`config.mk`:
```
export PLATFORM = asap7
export DESIGN_NAME = aes_round_seq
export DESIGN_NICKNAME = d
export VERILOG_FILES = /design/src/rtl/aes_round_seq.sv
export SDC_FILE = /design/constraint.sdc
export NUM_CORES = 1
export LEC_CHECK = 0
export BUFFER_PORTS_ARGS = -buffer_cell BUFx4_ASAP7_75t_R
export CORE_MARGIN = 1.2
export CORE_UTILIZATION = 30
export CORNER = TC
export DETAILED_ROUTE_END_ITERATION = 10
export PLACE_DENSITY_LB_ADDON = 0.05
export SYNTH_ARGS = -nofsm -noshare
export SYNTH_HDL_FRONTEND = slang
export SYNTH_SLANG_ARGS = --single-unit
```
`constraint.sdc`:
```
# times in ps, capacitances in fF
create_clock -name inClk -period 270 [get_ports inClk]
set_clock_uncertainty 20 [all_clocks]
set_input_delay 27 -clock inClk [delete_from_list [all_inputs] [get_ports inClk]]
set_output_delay 27 -clock inClk [all_outputs]
set_load 5 [all_outputs]
```
`src/rtl/aes_round_seq.sv`:
```
// Round sequencer/arbiter for the shared AES-256 round register: one external load,
// NUM_ROUNDS internal round writes, then a valid/ready handshake for the finished block.
module aes_round_seq #(
    parameter int unsigned NUM_ROUNDS = 14,
    parameter int unsigned ROUND_W    = 4
) (
    input  logic               inClk,
    input  logic               inRstN,
    input  logic               inEncReq,
    input  logic               inDecReq,
    input  logic               inFlush,
    input  logic               inOutReady,
    output logic               outEncAck,
    output logic               outDecAck,
    output logic               outExtEncWr,
    output logic               outExtDecWr,
    output logic               outIntEncWr,
    output logic               outIntDecWr,
    output logic [ROUND_W-1:0] outRound,
    output logic               outLast,
    output logic               outMode,
    output logic               outBusy,
    output logic               outValid
);

    typedef enum logic [1:0] {StIdle, StRound, StDone} stateT;

    localparam logic [ROUND_W-1:0] LastCnt = ROUND_W'(NUM_ROUNDS);
    localparam logic [ROUND_W-1:0] OneCnt  = ROUND_W'(1);

    stateT              state;
    logic [ROUND_W-1:0] cntQ;
    logic               modeQ;
    logic               lastDecQ;
    logic               lastQ;
    logic               busyQ;
    logic               validQ;

    logic canGrant;
    logic pickDec;
    logic grantEnc;
    logic grantDec;
    logic roundWr;

    // Grant is gated by reset so no strobe can leak out while inRstN is low.
    assign canGrant = (state == StIdle) && inRstN && !inFlush;
    assign pickDec  = inDecReq && (!inEncReq || !lastDecQ);
    assign grantDec = canGrant && pickDec;
    assign grantEnc = canGrant && inEncReq && !pickDec;
    assign roundWr  = (state == StRound) && !inFlush;

    assign outEncAck   = grantEnc;
    assign outDecAck   = grantDec;
    assign outExtEncWr = grantEnc;
    assign outExtDecWr = grantDec;
    assign outIntEncWr = roundWr && !modeQ;
    assign outIntDecWr = roundWr && modeQ;
    assign outRound    = cntQ;
    assign outLast     = lastQ;
    assign outMode     = (state == StIdle) ? grantDec : modeQ;
    assign outBusy     = busyQ;
    assign outValid    = validQ;

    always_ff @(posedge inClk or negedge inRstN) begin
        if (!inRstN) begin
            state    <= StIdle;
            cntQ     <= '0;
            modeQ    <= 1'b0;
            lastDecQ <= 1'b1;
            lastQ    <= 1'b0;
            busyQ    <= 1'b0;
            validQ   <= 1'b0;
        end else begin
            unique case (state)
                StIdle: begin
                    if (grantEnc || grantDec) begin
                        state    <= StRound;
                        cntQ     <= OneCnt;
                        modeQ    <= grantDec;
                        lastDecQ <= grantDec;
                        lastQ    <= (NUM_ROUNDS == 1);
                        busyQ    <= 1'b1;
                    end
                end
                StRound: begin
                    if (inFlush) begin
                        state <= StIdle;
                        cntQ  <= '0;
                        lastQ <= 1'b0;
                        busyQ <= 1'b0;
                    end else if (cntQ == LastCnt) begin
                        state  <= StDone;
                        cntQ   <= '0;
                        lastQ  <= 1'b0;
                        validQ <= 1'b1;
                    end else begin
                        cntQ  <= cntQ + OneCnt;
                        lastQ <= ((cntQ + OneCnt) == LastCnt);
                    end
                end
                StDone: begin
                    if (inFlush || inOutReady) begin
                        state  <= StIdle;
                        busyQ  <= 1'b0;
                        validQ <= 1'b0;
                    end
                end
                default: begin
                    state  <= StIdle;
                    cntQ   <= '0;
                    lastQ  <= 1'b0;
                    busyQ  <= 1'b0;
                    validQ <= 1'b0;
                end
            endcase
        end
    end

endmodule
```
==> report_table.html <==
<table>
<tr><th>Metric</th><th>Value</th></tr>
<tr><th colspan="2">Synth</th></tr>
<tr><td>Cells after Synth</td><td>75</td></tr>
<tr><td>Adder-cell share of the synthesized area</td><td>0%</td></tr>
<tr><td>Count of cell types in the netlist</td><td>27</td></tr>
<tr><td>XOR/XNOR share of the synthesized area</td><td>0%</td></tr>
<tr><td>Synth Register Bits</td><td>11</td></tr>
<tr><td>Synthesized-area fraction occupied by ao, oa, aoi and oai cells</td><td>18.9%</td></tr>
<tr><td>Synthesized area divided by synthesized cell count</td><td>about 0.13 µm²</td></tr>
<tr><td>Warning count from the yosys run</td><td>1</td></tr>
<tr><td>Sequential cell area fraction in the yosys report</td><td>41.8%</td></tr>
<tr><td>Post-synthesis share of cell area spent on and, or, nand and nor gates</td><td>slightly below 30%</td></tr>
<tr><td>Largest family of logic cells by synthesized area</td><td>simple AND/OR/NAND/NOR gates</td></tr>
<tr><td>Syn Std Cell Area</td><td>between 9 and 10 µm²</td></tr>
<tr><th colspan="2">Floorplanning</th></tr>
<tr><td>Die extent in x</td><td>between 8 and 9 µm</td></tr>
<tr><td>Floorplan die area</td><td>approximately 67 µm²</td></tr>
<tr><td>Starting density of the core</td><td>between 30% and 40%</td></tr>
<tr><td>Y dimension of the die</td><td>roughly 8.2 µm</td></tr>
<tr><td>Ports</td><td>20</td></tr>
<tr><td>Number of placement rows</td><td>20</td></tr>
<tr><td>Placeable core region</td><td>30.6 µm²</td></tr>
<tr><th colspan="2">Pwr</th></tr>
<tr><td>LEAKAGE</td><td>12.6 nW</td></tr>
<tr><td>Power per standard cell area</td><td>around 10,000 nW/µm²</td></tr>
<tr><td>Total Power Consumption</td><td>about 160 µW</td></tr>
<tr><td>Peak supply drop</td><td>0.00614 V</td></tr>
<tr><th colspan="2">Place</th></tr>
<tr><td>Routability congestion estimate</td><td>0.456</td></tr>
<tr><td>Dpl hpwl</td><td>roughly 160 µm</td></tr>
<tr><td>Placed cell areas</td><td>about 14 µm²</td></tr>
<tr><td>I/O Buffers</td><td>19</td></tr>
<tr><td>Number of cells after detailed placement</td><td>between 100 and 150</td></tr>
<tr><th colspan="2">Clock tree</th></tr>
<tr><td>Post-CTS clock slew at the launch and capture registers of the worst setup and hold paths</td><td>25 ps</td></tr>
<tr><td>Clock buffers created by TritonCTS</td><td>3</td></tr>
<tr><td>Maximum level of the CTS H-tree</td><td>1</td></tr>
<tr><td>Sink Count</td><td>11</td></tr>
<tr><td>Clock network latency to the later pin of the worst-skew pair</td><td>slightly above 40 ps</td></tr>
<tr><td>Root Buffer Master</td><td>BUFx2</td></tr>
<tr><td>CTS tree</td><td>done</td></tr>
<tr><td>Buffers from clock root to sink, at most</td><td>2</td></tr>
<tr><th colspan="2">Critical path</th></tr>
<tr><td>Worst flop-to-flop path startpoint</td><td>state[0]</td></tr>
<tr><td>Family with the most delay on the worst path</td><td>simple AND/OR/NAND/NOR gates</td></tr>
<tr><td>Critical Path End Type</td><td>output port</td></tr>
<tr><td>Data required, critical path</td><td>around 220 ps</td></tr>
<tr><td>Start point of the critical path</td><td>state[0]</td></tr>
<tr><td>Startpoint kind of the worst setup timing path</td><td>flip-flop</td></tr>
<tr><td>Critical Setup Path Class</td><td>reg2out</td></tr>
<tr><td>Worst Path Buf+Inv</td><td>1</td></tr>
<tr><td>Cell type of the slowest stage on the worst timing path</td><td>DFFASRHQNx1</td></tr>
<tr><td>CP Cell Sequence</td><td>AND4x2 -&gt; NAND2x2 -&gt; NOR2x2 -&gt; BUFx4</td></tr>
<tr><td>Critical path data arrival time</td><td>about 220 ps</td></tr>
<tr><td>Worst-path maximum fanout</td><td>6</td></tr>
<tr><td>Maximum single-stage delay on the critical path</td><td>64 ps</td></tr>
<tr><th colspan="2">Final layout</th></tr>
<tr><td>Final design area excluding fillers</td><td>between 15 and 20 µm²</td></tr>
<tr><td>Final standard cell count with taps included and fillers excluded</td><td>between 150 and 200</td></tr>
<tr><td>Commonest cells after routing, fill and taps aside</td><td>BUFx4, DFFASRHQNx1, TIEHIx1</td></tr>
<tr><td>Final net count</td><td>roughly 120</td></tr>
<tr><td>Area growth from synthesis to layout</td><td>51.0%</td></tr>
<tr><td>Most common cell after layout, fill and taps aside</td><td>BUFx4</td></tr>
<tr><td>Share of final-layout standard cells stronger than drive strength 1</td><td>53.0%</td></tr>
<tr><td>Final antenna diode count</td><td>0</td></tr>
<tr><th colspan="2">STA</th></tr>
<tr><td>Number of max-slew violations in the final report</td><td>0</td></tr>
<tr><td>Worst Max-Slew Pin Slew</td><td>roughly 46 ps</td></tr>
<tr><td>Minimum clock period</td><td>about 260 ps</td></tr>
<tr><td>Setup repair after global routing missed its margin</td><td>true</td></tr>
<tr><td>Final setup vio count</td><td>0</td></tr>
<tr><td>Final hold violation count</td><td>0</td></tr>
<tr><td>Final period util</td><td>between 90% and 100%</td></tr>
<tr><td>Headroom to the max-slew limit</td><td>85.5%</td></tr>
<tr><td>Achievable frequency</td><td>3.78 GHz</td></tr>
<tr><td>Total Negative Setup Slacks</td><td>0 ps</td></tr>
<tr><th colspan="2">Hold path</th></tr>
<tr><td>Startpoint of the most critical hold path</td><td>inOutReady</td></tr>
<tr><td>Hold Path Class</td><td>in2reg</td></tr>
<tr><th colspan="2">Routing</th></tr>
<tr><td>Total Routed Length</td><td>around 210 µm</td></tr>
<tr><td>Starting DRC count in detailed routing</td><td>27</td></tr>
<tr><td>Iteration count of the initial detailed-routing pass</td><td>3</td></tr>
<tr><td>Post-route antenna net violation count</td><td>0</td></tr>
<tr><td>Wirelength per Cell</td><td>approximately 1.4 µm</td></tr>
<tr><td>Routed length on M3</td><td>between 90 and 100 µm</td></tr>
<tr><td>Via total after detailed routing</td><td>828</td></tr>
<tr><td>Post-route M2 wirelength</td><td>92 µm</td></tr>
<tr><td>Count of unresolved DRC violations after routing</td><td>0</td></tr>
<tr><td>Max Used Layer</td><td>M5</td></tr>
<tr><td>Vias per std cell</td><td>~5.3</td></tr>
<tr><td>M4 wire len</td><td>9 µm</td></tr>
<tr><th colspan="2">Status</th></tr>
<tr><td>Result of the run</td><td>finished, final reports clean</td></tr>
<tr><th colspan="2">Job</th></tr>
<tr><td>Max-capacitance violation count</td><td>0</td></tr>
<tr><th colspan="2">Global routing</th></tr>
<tr><td>Total global-route track usage</td><td>between 4 and 5%</td></tr>
<tr><td>Global route overflow</td><td>0</td></tr>
<tr><td>Wire length of the first global-routing pass</td><td>between 300 and 400 µm</td></tr>
<tr><td>Via count of the first global-routing pass</td><td>approximately 840</td></tr>
<tr><td>Largest net degree at the start of global routing</td><td>9</td></tr>
</table>
==> path summary, 6_finish.rpt <==
check | cells past startpoint | slack [ps] | end
setup reg to reg | 6 | 15 | outBusy
min in group asynchronous | 4 | 9 | outRound[2]
hold / removal | 3 | 5 | state[1]
setup / recovery | 4 | 5 | outExtEncWr
max in group asynchronous | 4 | 192 | lastDecQ
hold reg to reg | 1 | 36 | outBusy
==> sequential cells by signal, indices dropped and copies added, names as in the netlist <==
signal	cells
lastDecQ	1
modeQ	1
outBusy	1
outLast	1
outRound	4
outValid	1
state	2
==> kinds of logic (layout without fill, tap and decap cells) <==
family	count (synthesis)	count (layout)
flip-flops	11	11
AND/OR/NAND/NOR	30	30
buffers and inverters	17	49
other	1	11
AO/OA/AOI/OAI	16	16
==> synth_stat cells <==
library cell	instances	area, µm²
AO221x2	2	0.321
AND4x2	1	0.117
AND4x1	2	0.204
OA211x2	2	0.233
BUFx2	3	0.219
OR4x1	1	0.102
DFFASRHQNx1	11	4.17
AO21x1	3	0.262
OAI21x1	1	0.117
OR3x1	3	0.262
AO22x1	2	0.262
OA22x2	1	0.146
OA21x2	2	0.204
AND3x1	4	0.350
NAND2x1	5	0.437
INVx2	1	0.0583
OR2x6	1	0.175
AND2x2	5	0.437
INVx4	1	0.0875
NOR2x2	1	0.146
NOR2x1	6	0.525
INVx3	1	0.0729
INVx1	11	0.481
TIEHIx1	1	0.0437
AND3x4	1	0.204
AO21x2	1	0.102
AO32x1	2	0.233
==> routing by layer <==
layer	track usage (%)	up-vias
M1	-	324
M2	9.26	455
M3	7.55	33
M4	1.77	16
M5	1.87	0
M6	0	0
M7	0	-
==> timing repair <==
action                                  in CTS  in global routing
pin swaps                                    0                  3
endpoints found under the hold margin       12                  0
hold buffers                                 4                  0
setup buffers                                4                  1
endpoints found under the setup margin       6                  7
gates resized for setup                      2                  7
==> worst reg2reg max path, stage delays in order (launching register included) <==
cell and delay (ps):
DFFASRHQNx1 66, BUFx3 28, BUFx3 22, BUFx3 21, OR3x1 31, OA211x2 40
OAI21x1 12
==> per-stage QoR <==
| stage | hold slack, ps | utilization, % | setup slack (ps) |
|---|---|---|---|
| 2_1_floorplan | -19.7 | - | 3.47 |
| 3_3_place_gp | 9.14 | 44.5 | 33.0 |
| 3_5_place_dp | 9.32 | 44.5 | 33.9 |
| 4_1_cts | 4.87 | 48.1 | 0.150 |
| 5_1_grt | 5.27 | 49.2 | -1.05 |
| 6_report | 5.32 | 49.2 | 5.19 |
==> area by class of cell <==
class                           count  area (µm²)
Fill cell                         185        15.6
Clock buffer                        4       0.423
Tap cell                           40        1.17
Timing Repair Buffer               31        3.00
Multi-Input combinational cell     46        5.10
Tie cell                           11       0.481
Inverter                           14       0.714
Sequential cell                    11        4.17
==> power breakdown <==
| group | switching, mW | internal (mW) |
|---|---|---|
| Clock | 0.0177 | 0.0268 |
| Combinational | 0.0325 | 0.0300 |
| Sequential | 0.00663 | 0.0429 |
(Power assumes the default switching activity.)
